===== config.mk =====
export PLATFORM = ihp-sg13g2
export DESIGN_NAME = rac_arb
export DESIGN_NICKNAME = d
export VERILOG_FILES = /design/src/rtl/rac_pkg.sv /design/src/rtl/crc16to8_parallel.sv /design/src/rtl/rac_arb.sv
export SDC_FILE = /design/constraint.sdc
export NUM_CORES = 1
export LEC_CHECK = 0
export BUFFER_PORTS_ARGS = -buffer_cell sg13g2_buf_4
export CORE_UTILIZATION = 25
export CTS_CLUSTER_DIAMETER = 80
export CTS_CLUSTER_SIZE = 6
export DETAILED_ROUTE_END_ITERATION = 7
export SYNTH_ARGS = -nofsm -noshare
export SYNTH_HDL_FRONTEND = slang
export SYNTH_HIERARCHICAL = 1
export SYNTH_SLANG_ARGS = --single-unit
export TNS_END_PERCENT = 1

===== constraint.sdc =====
create_clock -name i_clk -period 5.2 [get_ports i_clk]
set_clock_uncertainty 0.1 [all_clocks]
set_input_delay 1.04 -clock i_clk [delete_from_list [all_inputs] [get_ports i_clk]]
set_output_delay 1.04 -clock i_clk [all_outputs]
set_load 0.05 [all_outputs]

===== src/rtl/rac_pkg.sv =====
// Shared definitions for the register-access arbiter: register-bank widths and FSM state encoding.
package rac_pkg;

  localparam int RAC_REG_AW    = 7;
  localparam int RAC_REG_DW    = 8;
  localparam int RAC_REG_CRC_W = 8;

  typedef enum logic [1:0] {
    IDLE,
    ISSUE,
    RWAIT,
    ACK
  } rac_arb_st_e;

endpackage


===== src/rtl/crc16to8_parallel.sv =====
// CRC-8 (poly 0x07, init 0x00, MSB first) over a 16-bit frame, fully combinational.
module crc16to8_parallel (
  input  logic [15:0] i_data,
  output logic [7:0]  o_crc
);

  function automatic logic [7:0] crc8_of(input logic [15:0] data);
    logic [7:0] crc;
    crc = 8'h00;
    for (int i = 15; i >= 0; i--) begin
      crc = {crc[6:0], 1'b0} ^ ((crc[7] ^ data[i]) ? 8'h07 : 8'h00);
    end
    return crc;
  endfunction

  assign o_crc = crc8_of(i_data);

endmodule


===== src/rtl/rac_arb.sv =====
// Round-robin register-access arbiter for two requesters: one bank strobe per grant, write CRC
// check, and a one-cycle ack with read data/address back to the served requester.
module rac_arb
  import rac_pkg::*;
#(
  parameter int REG_AW    = RAC_REG_AW,
  parameter int REG_DW    = RAC_REG_DW,
  parameter int REG_CRC_W = RAC_REG_CRC_W,
  parameter int RD_LAT    = 1
) (
  input  logic                 i_clk,
  input  logic                 i_rst,
  input  logic [1:0]           i_req_wr,
  input  logic [1:0]           i_req_rd,
  input  logic [REG_AW-1:0]    i_req_addr  [2],
  input  logic [REG_DW-1:0]    i_req_wdata [2],
  input  logic [REG_CRC_W-1:0] i_req_wcrc  [2],
  output logic [1:0]           o_wack,
  output logic [1:0]           o_rack,
  output logic [REG_DW-1:0]    o_rsp_data,
  output logic [REG_AW-1:0]    o_rsp_addr,
  output logic                 o_reg_wen,
  output logic                 o_reg_ren,
  output logic [REG_AW-1:0]    o_reg_addr,
  output logic [REG_DW-1:0]    o_reg_wdata,
  input  logic [REG_DW-1:0]    i_reg_rdata,
  output logic                 o_wcrc_err
);

  localparam logic [1:0] LAT_LOAD = 2'(RD_LAT - 1);

  rac_arb_st_e state, state_next;

  logic [1:0]              pend;
  logic                    sel;
  logic                    sel_wr;
  logic                    crc_ok;
  logic [REG_AW+REG_DW:0]  frame;
  logic [REG_CRC_W-1:0]    crc_calc;

  logic                    idx;
  logic                    is_wr;
  logic                    last;
  logic [1:0]              lat_cnt;

  logic                    grant;
  logic                    capture;
  logic                    wen_d, ren_d, err_d;
  logic [1:0]              wack_d, rack_d;

  assign pend = i_req_wr | i_req_rd;

  // Tie goes to the requester not granted last; otherwise the lone pending one wins.
  always_comb begin
    sel = 1'b0;
    if (pend == 2'b11) sel = ~last;
    else if (pend == 2'b10) sel = 1'b1;
  end

  assign sel_wr = i_req_wr[sel];
  assign frame  = {1'b1, i_req_addr[sel], i_req_wdata[sel]};

  crc16to8_parallel u_crc (
    .i_data (frame),
    .o_crc  (crc_calc)
  );

  // The CRC verdict is taken on the request being granted so the ISSUE strobes come straight from flops.
  assign crc_ok = (crc_calc == i_req_wcrc[sel]);

  always_comb begin
    // NOTE: every signal gets a default before the case so no path leaves one unassigned (no latch).
    state_next = state;
    grant      = 1'b0;
    capture    = 1'b0;
    wen_d      = 1'b0;
    ren_d      = 1'b0;
    err_d      = 1'b0;
    wack_d     = 2'b00;
    rack_d     = 2'b00;
    unique case (state)
      IDLE: begin
        if (|pend) begin
          grant      = 1'b1;
          wen_d      = sel_wr & crc_ok;
          err_d      = sel_wr & ~crc_ok;
          ren_d      = ~sel_wr;
          state_next = ISSUE;
        end
      end
      ISSUE: begin
        if (is_wr) begin
          wack_d     = idx ? 2'b10 : 2'b01;
          state_next = ACK;
        end else begin
          state_next = RWAIT;
        end
      end
      RWAIT: begin
        if (lat_cnt == 2'd0) begin
          capture    = 1'b1;
          rack_d     = idx ? 2'b10 : 2'b01;
          state_next = ACK;
        end
      end
      ACK:     state_next = IDLE;
      default: state_next = IDLE;
    endcase
  end

  always_ff @(posedge i_clk) begin
    // NOTE: non-blocking assignments so every flop samples pre-edge values regardless of statement order.
    if (i_rst) state <= IDLE;
    else       state <= state_next;
  end

  always_ff @(posedge i_clk) begin
    if (i_rst) begin
      idx         <= 1'b0;
      is_wr       <= 1'b0;
      last        <= 1'b1;
      lat_cnt     <= 2'd0;
      o_wack      <= 2'b00;
      o_rack      <= 2'b00;
      o_reg_wen   <= 1'b0;
      o_reg_ren   <= 1'b0;
      o_wcrc_err  <= 1'b0;
      o_rsp_data  <= '0;
      o_rsp_addr  <= '0;
      o_reg_addr  <= '0;
      o_reg_wdata <= '0;
    end else begin
      o_wack     <= wack_d;
      o_rack     <= rack_d;
      o_reg_wen  <= wen_d;
      o_reg_ren  <= ren_d;
      o_wcrc_err <= err_d;

      if (grant) begin
        idx         <= sel;
        is_wr       <= sel_wr;
        o_reg_addr  <= i_req_addr[sel];
        o_reg_wdata <= i_req_wdata[sel];
      end

      if (state == ISSUE)      lat_cnt <= LAT_LOAD;
      else if (state == RWAIT) lat_cnt <= lat_cnt - 2'd1;

      if (capture)               o_rsp_data <= i_reg_rdata;
      if (|(wack_d | rack_d))    o_rsp_addr <= o_reg_addr;
      if (state == ACK)          last       <= idx;
    end
  end

endmodule


==> flow_summary.json, run 1 <==
{
  "status": "finished, final reports clean",
  "p_per_area_mw_per_mm2": 177,
  "fin_nets": 480,
  "antenna_found_initial": 0,
  "min_period_ns": 3.18,
  "drc": 0,
  "taps": 0,
  "io_pins": 97,
  "core_mm2": 0.0178,
  "synthTopCellsByArea": "dfrbpq_1 (47%), mux2_1 (10%), xnor2_1 (8.9%)",
  "crit_path_start_kind": "primary input",
  "vias": 2107,
  "die_area_mm2": 0.0289,
  "layout_commonest_cell": "buf_4",
  "row_count": 35,
  "end_kind": "flop",
  "syn_avg_cell_area_um2": 17.0,
  "crit_path_max_fanout": 8,
  "max_cap_viol_count": 0,
  "routedWlPerCell_um": 25.1,
  "r2r_slack_ns": 2.75,
  "nFillCells": 1171,
  "ant_nets": 0,
  "path_clk_slew_ns": 0.05,
  "grt_max_degree": 9,
  "fin_setup_tns_ns": 0,
  "hold_class": "flop to flop",
  "rsz0062_at_grt": "false",
  "dr_wl_metal4_um": 76,
  "synth_top_area_share_pct": 47.3,
  "layout_common_cells": "buf_4 (105), tiehi (46), dfrbpq_1 (44), nor2_1 (41), nand2_1 (35)",
  "totalWireLength_mm": 10.6,
  "cp-startpoint": "i_req_wr[1]",
  "dp.cells": 409,
  "yosysTopAreaCell": "dfrbpq_1",
  "initial_core_util_pct": 25.6,
  "hold_viol": 0,
  "cts-root-buf": "buf_4",
  "fin_area_mm2": 0.00641,
  "dieWidth_um": 170,
  "grt_pass1_wl_mm": 16.3,
  "gp_congestion": 0.560,
  "stdcell_count": 422,
  "drive_gt1_share_pct": 25.6,
  "clock_sinks": 44,
  "fin_util_pct": 36.0,
  "cts_max_level": 3,
  "first_pass_iters": 4,
  "ctsResizeCount": 0,
  "syn_area_mm2": 0.00455,
  "worst_hold_slack_ns": 0.202,
  "wl_metal3_mm": 4.57,
  "die_h_um": 170,
  "diodes": 0,
  "cts_buffer_depth": 2,
  "arrival_ns": 3.19,
  "fmax_mhz": 315,
  "maxSlewViolCount": 0,
  "finalSetupViolCount": 0,
  "period_share_pct": 61.1,
  "cp.required_ns": 5.21,
  "ys_ff_latch": 44,
  "register_area_mm2": 0.00216,
  "place_area_mm2": 0.00625,
  "dpl.hpwl_mm": 8.97,
  "rr_startpoint": "last",
  "wl_metal2_mm": 5.96,
  "ys.flop_type": "dfrbpq_1",
  "vdd_drop_max_v": 0.00136,
  "grt_pass1_vias": 2326,
  "grt_usage_pct": 5.13,
  "hold_start": "o_rsp_addr[1]",
  "postSynthCellCount": 267,
  "ys_warn_count": 4,
  "p_leak_uw": 0.743,
  "cts_hold_buffers": 0,
  "worstMarginPinSlew_ns": 0.558,
  "numPortBuffers": 96,
  "viasPerCell": 4.99,
  "postCtsSetupBuffers": 0,
  "clk_latency_ns": 0.23,
  "grt-ovfl-total": 0,
  "cts_made_buffers": 9,
  "slew_headroom_pct": 77.7,
  "critPathKind": "primary input to flop",
  "cts_tree": "built",
  "drt_iter0_drc": 99,
  "seq_area_frac_synth_pct": 47.3,
  "multi_input_area_mm2": 0.00226,
  "drv_fanout": 0,
  "area_growth_pct": 40.7,
  "synth_cell_types": 25
}
power breakdown:
part	switching [uW]	internal (uW)
Clock	79.4	66.0
Combinational	245	184
Sequential	26.2	534
Total	351	785
worst max-delay path, cell delays in order:
cell and delay, ns:
buf_4 0.06, o21ai_1 0.25, buf_1 0.28, buf_1 0.25, mux2_1 0.25, xnor2_1 0.18, xnor2_1 0.15, xnor2_1 0.13
xnor2_1 0.12, xor2_1 0.13, nor4_2 0.17, and4_1 0.18
final cells by class:
cell class,instances,share of cell area (%)
Clock inverter,4,0.340
Sequential cell,44,33.6
Tie cell,46,5.21
Clock buffer,9,2.04
Multi-Input combinational cell,207,35.2
Timing Repair Buffer,112,23.6
per-stage QoR:
stage	worst slack, ns	power, uW
6_report	2.02	1140
5_1_grt	1.88	1200
4_1_cts	2.02	1150
3_5_place_dp	1.77	1000
3_3_place_gp	1.94	994
2_1_floorplan	2.26	863
cells in the mapped netlist (2+ instances only):
cell	number
a21oi_1	22
buf_1	12
dfrbpq_1	44
mux2_1	25
nand2_1	35
nand2b_1	5
nor2_1	41
nor2b_1	3
nor3_1	19
nor4_2	2
o21ai_1	3
xnor2_1	28
xor2_1	16
registers in the layout (all words and copies together), names as in the netlist:
signal,count
is_wr,1
o_reg_addr,7
idx,1
o_rsp_addr,7
o_reg_wdata,8
last,1
o_reg_wen,1
o_rsp_data,8
o_wcrc_err,1
lat_cnt,2
o_rack,2
o_wack,2
state,2
o_reg_ren,1
routing by layer:
metal	GRT usage, %	part of all wire, %
Metal5	0	0.066
Metal4	0	0.72
Metal3	7.99	43
Metal2	13.1	56
path summary, 6_finish.rpt:
| kind | end | depth (start not counted) |
|---|---|---|
| worst max-delay path | o_reg_wen | 12 |
| worst min-delay path | o_rsp_addr[1] | 2 |
| worst max register to register | o_reg_wen | 12 |
| worst min register to register | o_rsp_addr[1] | 2 |
cells by family after synthesis:
group                  Yosys count  synth area share [%]
multiplexers                    25                  9.96
flip-flops                      44                  47.3
buffers and inverters           15                  2.95
XOR/XNOR                        44                  14.0
AND/OR/NAND/NOR                112                  20.3
AO/OA/AOI/OAI                   26                  5.22
other                            1                 0.159
No activity file was read; power rests on OpenSTA's default activity.
==> inputs of run 2 (changes only) <==
==> constraint.sdc (replaced) <==
create_clock -name i_clk -period 2.6 [get_ports i_clk]
set_clock_uncertainty 0.1 [all_clocks]
set_input_delay 0.52 -clock i_clk [delete_from_list [all_inputs] [get_ports i_clk]]
set_output_delay 0.52 -clock i_clk [all_outputs]
set_load 0.05 [all_outputs]
==> flow_summary.json, run 2 (same netlist as run 1, synthesis figures left out) <==
{
  "dp_slack_ns": 0.120,
  "cts_hold_buffers": 0,
  "rsz0062_at_grt": "false",
  "antenna_found_initial": 0,
  "end_kind": "flop",
  "vdd_drop_max_v": 0.00186,
  "crit_path_max_fanout": 5,
  "initial_core_util_pct": 25.6,
  "drive_gt1_share_pct": 26.2,
  "drv_fanout": 0,
  "io_pins": 97,
  "die_h_um": 170,
  "layout_common_cells": "buf_4 (105), tiehi (46), dfrbpq_1 (44), nor2_1 (41), nand2_1 (35)",
  "reg_top3": "o_reg_wdata x8, o_rsp_data x8",
  "grt_pass1_vias": 2394,
  "first_pass_iters": 4,
  "die_area_mm2": 0.0289,
  "viasPerCell": 4.89,
  "totalWireLength_mm": 10.5,
  "worstMarginPinSlew_ns": 0.549,
  "cts_tree": "built",
  "hold_start": "o_rsp_addr[6]",
  "nFillCells": 1172,
  "layout_commonest_cell": "buf_4",
  "clk_latency_ns": 0.23,
  "grt_pass1_wl_mm": 16.3,
  "cpMostUsedCell": "xnor2_1",
  "path_clk_slew_ns": 0.04,
  "area_growth_pct": 42.5,
  "rr_worst_depth": 13,
  "grt_max_degree": 9,
  "routedWlPerCell_um": 24.4,
  "cts_buffer_depth": 2,
  "ant_nets": 0,
  "r2r_slack_ns": 0.50,
  "dpl.hpwl_mm": 8.98,
  "period_share_pct": 86.6,
  "slew_headroom_pct": 78.1,
  "diodes": 0,
  "top_layer_used": "Metal4",
  "arrival_ns": 2.26,
  "crit_slowest_cell": "mux2_1",
  "hold_viol": 0,
  "rr_startpoint": "last",
  "postCtsSetupBuffers": 0,
  "row_count": 35,
  "worstReg2RegEnd": "o_reg_wen",
  "crit_path_start_kind": "primary input",
  "p_leak_uw": 0.741,
  "cts_max_level": 3,
  "setup_slack_ns": 0.348,
  "maxSlewViolCount": 0,
  "cts_made_buffers": 9,
  "drc": 0,
  "wl_metal3_mm": 4.47,
  "cts-root-buf": "buf_4",
  "fin_setup_tns_ns": 0,
  "dr_wl_metal4_um": 113,
  "worstPathCellList": "buf_4, o21ai_1, o21ai_1, buf_8, buf_2, mux2_1, xnor2_1, xnor2_1, xnor2_1, xnor2_1, xnor2_1, xor2_1, nor4_2, and4_1",
  "vias": 2093,
  "ctsResizeCount": 0,
  "grt-ovfl-total": 0,
  "cp.required_ns": 2.61,
  "core_mm2": 0.0178,
  "fin_nets": 486,
  "whs_endpoint": "o_rsp_addr[6]",
  "hold_class": "flop to flop",
  "drt_iter0_drc": 73,
  "whs_path_depth": 2,
  "taps": 0,
  "grt_usage_pct": 5.12,
  "clock_sinks": 44,
  "numPortBuffers": 96,
  "dieWidth_um": 170,
  "min_period_ns": 2.25,
  "critPathKind": "primary input to flop",
  "gp_congestion": 0.562,
  "cp_slowest_stage_delay_ns": 0.21,
  "finalSetupViolCount": 0,
  "status": "finished, final reports clean",
  "wl_metal2_mm": 5.87,
  "max_cap_viol_count": 0,
  "p_per_area_mw_per_mm2": 349,
  "fmax_mhz": 444
}
## run 2: final cells by class
type / instances / area (um^2) / area share [%]
Tie cell: 46 / 334 / 5.15
Clock buffer: 9 / 131 / 2.01
Timing Repair Buffer: 118 / 1590 / 24.5
Sequential cell: 44 / 2160 / 33.2
Clock inverter: 4 / 21.8 / 0.336
Multi-Input combinational cell: 207 / 2260 / 34.8
## run 2: worst max path at each step
stage	cells past startpoint	start	endpoint
floorplan	14	i_req_wr[0]	o_reg_wen
global placement	13	i_req_wr[0]	o_reg_wen
detailed placement	14	i_req_wr[0]	o_reg_wen
CTS	14	i_req_wr[0]	o_reg_wen
global route	14	i_req_wr[0]	o_reg_wen
finish	14	i_req_wr[0]	o_reg_wen
## run 2: critical path: cells and delay by family
family / cells / cell delay (ns)
xor+xnor: 6 / 0.78
buf+inv: 3 / 0.31
simple gates: 2 / 0.29
mux: 1 / 0.21
compound gates: 2 / 0.13
## run 2: power by group
part | internal, uW | switching, uW
logic | 378 | 484
clock network | 132 | 148
registers | 1070 | 51.1
## run 2: metrics by stage
| stage | hold slack (ns) | std cells | total power, uW | cell area [um^2] | utilization (%) |
|---|---|---|---|---|---|
| 2_1_floorplan | 0.178 | 312 | 1730 | 4880 | - |
| 3_3_place_gp | 0.186 | 415 | 2000 | 6330 | 35.6 |
| 3_5_place_dp | 0.195 | 415 | 2010 | 6330 | 35.6 |
| 4_1_cts | 0.208 | 428 | 2290 | 6490 | 36.5 |
| 5_1_grt | 0.229 | 428 | 2400 | 6490 | 36.5 |
| 6_report | 0.205 | 428 | 2260 | 6490 | 36.5 |
## run 2: routing by layer
| layer | up-vias | GRT usage (%) |
|---|---|---|
| Metal1 | 1192 | - |
| Metal2 | 887 | 13.0 |
| Metal3 | 14 | 8.03 |
| Metal4 | 0 | 0 |
| Metal5 | - | 0 |
==> inputs of run 3 (changes only) <==
==> constraint.sdc (replaced) <==
create_clock -name i_clk -period 2.9 [get_ports i_clk]
set_clock_uncertainty 0.1 [all_clocks]
set_input_delay 0.58 -clock i_clk [delete_from_list [all_inputs] [get_ports i_clk]]
set_output_delay 0.58 -clock i_clk [all_outputs]
set_load 0.05 [all_outputs]
==> flow_summary.json, run 3 (same netlist as run 1, synthesis figures left out) <==
{
  "layout_common_cells": "buf_4 (106), tiehi (46), dfrbpq_1 (44), nor2_1 (41), nand2_1 (35)",
  "whs_endpoint": "o_rsp_data[3]",
  "cts_buffer_depth": 2,
  "rsz0062_at_grt": "false",
  "clk_latency_ns": 0.23,
  "r2r_slack_ns": 0.69,
  "routedWlPerCell_um": 24.2,
  "clock_sinks": 44,
  "grt-ovfl-total": 0,
  "multi_input_area_mm2": 0.00226,
  "fin_area_mm2": 0.00644,
  "postCtsSetupBuffers": 0,
  "p_per_area_mw_per_mm2": 315,
  "dieWidth_um": 170,
  "hold_viol": 0,
  "antenna_found_initial": 0,
  "cts_made_buffers": 9,
  "fmax_mhz": 413,
  "io_pins": 97,
  "rr_worst_depth": 13,
  "period_share_pct": 83.5,
  "rr_startpoint": "last",
  "max_cap_viol_count": 0,
  "core_mm2": 0.0178,
  "cts_max_level": 3,
  "layout_commonest_cell": "buf_4",
  "fin_nets": 483,
  "cp.required_ns": 2.91,
  "arrival_ns": 2.43,
  "gp_congestion": 0.561,
  "first_pass_iters": 4,
  "vias": 2117,
  "drv_fanout": 0,
  "p_total_uw": 2030,
  "ant_nets": 0,
  "worstMarginPinSlew_ns": 0.561,
  "dpl.hpwl_mm": 8.86,
  "critPathKind": "primary input to flop",
  "grt_pass1_wl_mm": 15.7,
  "whs_path_depth": 2,
  "maxSlewViolCount": 0,
  "hold_class": "flop to flop",
  "reg_top3": "o_reg_wdata x8, o_rsp_data x8",
  "row_count": 35,
  "viasPerCell": 4.98,
  "initial_core_util_pct": 25.6,
  "drive_gt1_share_pct": 25.6,
  "area_growth_pct": 41.4,
  "ctsResizeCount": 0,
  "die_h_um": 170,
  "worstReg2RegEnd": "o_reg_wen",
  "numPortBuffers": 96,
  "vdd_drop_max_v": 0.00392,
  "end_kind": "flop",
  "p_leak_uw": 0.747,
  "drc": 0,
  "totalWireLength_mm": 10.3,
  "cts_tree": "built",
  "crit_path_start_kind": "primary input",
  "cts-root-buf": "buf_4",
  "finalSetupViolCount": 0,
  "cts_hold_buffers": 0,
  "grt_pass1_vias": 2294,
  "die_area_mm2": 0.0289,
  "nFillCells": 1155,
  "hold_start": "o_rsp_data[3]",
  "crit_path_max_fanout": 6,
  "grt_usage_pct": 4.98,
  "path_clk_slew_ns": 0.05,
  "register_area_mm2": 0.00216,
  "status": "finished, final reports clean",
  "taps": 0,
  "place_area_mm2": 0.00628,
  "grt_max_degree": 9,
  "diodes": 0,
  "slew_headroom_pct": 77.6,
  "min_period_ns": 2.42,
  "drt_iter0_drc": 77,
  "fin_setup_tns_ns": 0
}
-- run 3: worst max path at each step --
| stage | start | slack, ns | cells after the start | endpoint |
|---|---|---|---|---|
| 2_1_floorplan | i_req_wr[0] | 0.42 | 14 | o_reg_wen |
| 3_3_place_gp | i_req_wr[0] | 0.32 | 14 | o_reg_wen |
| 3_5_place_dp | i_req_wr[0] | 0.25 | 14 | o_reg_wen |
| 4_1_cts | i_req_wr[0] | 0.50 | 14 | o_reg_wen |
| 5_1_grt | i_req_wr[0] | 0.37 | 13 | o_reg_wen |
| 6_report | i_req_wr[0] | 0.48 | 14 | o_reg_wen |
-- run 3: layer usage --
| metal | track usage, % | routed length (um) |
|---|---|---|
| Metal4 | 0 | 63 |
| Metal3 | 7.57 | 4400 |
| Metal2 | 12.9 | 5820 |
| Metal5 | 0 | 13 |
-- run 3: layout make-up --
cell class | instances | share of cell area [%]
clock inverter | 4 | 0.338
tie | 46 | 5.19
timing repair buffer | 115 | 23.9
clock buffer | 9 | 2.03
multi-input combinational | 207 | 35.0
sequential | 44 | 33.5
-- run 3: power breakdown --
group,total (uW),internal (uW),switching (uW)
logic,770,333,437
registers,1000,958,44.2
clock network,258,118,139
-- run 3: metrics by stage --
step	instances	worst slack, ns	util (%)	hold WS [ns]
after detailed placement	412	0.253	35.3	0.192
after global placement	412	0.318	35.3	0.185
after floorplan	312	0.422	-	0.178
final	425	0.480	36.2	0.204
after CTS	425	0.501	36.2	0.206
after global routing	425	0.373	36.2	0.220
-- run 3: worst max-delay path: stages --
cell and delay, ns:
buf_4 0.07, o21ai_1 0.06, o21ai_1 0.05, buf_4 0.14, buf_1 0.17, mux2_1 0.24
xnor2_1 0.11, xnor2_1 0.11, xnor2_1 0.16, xnor2_1 0.19, xnor2_1 0.12, xor2_1 0.12
nor4_2 0.12, and4_1 0.18
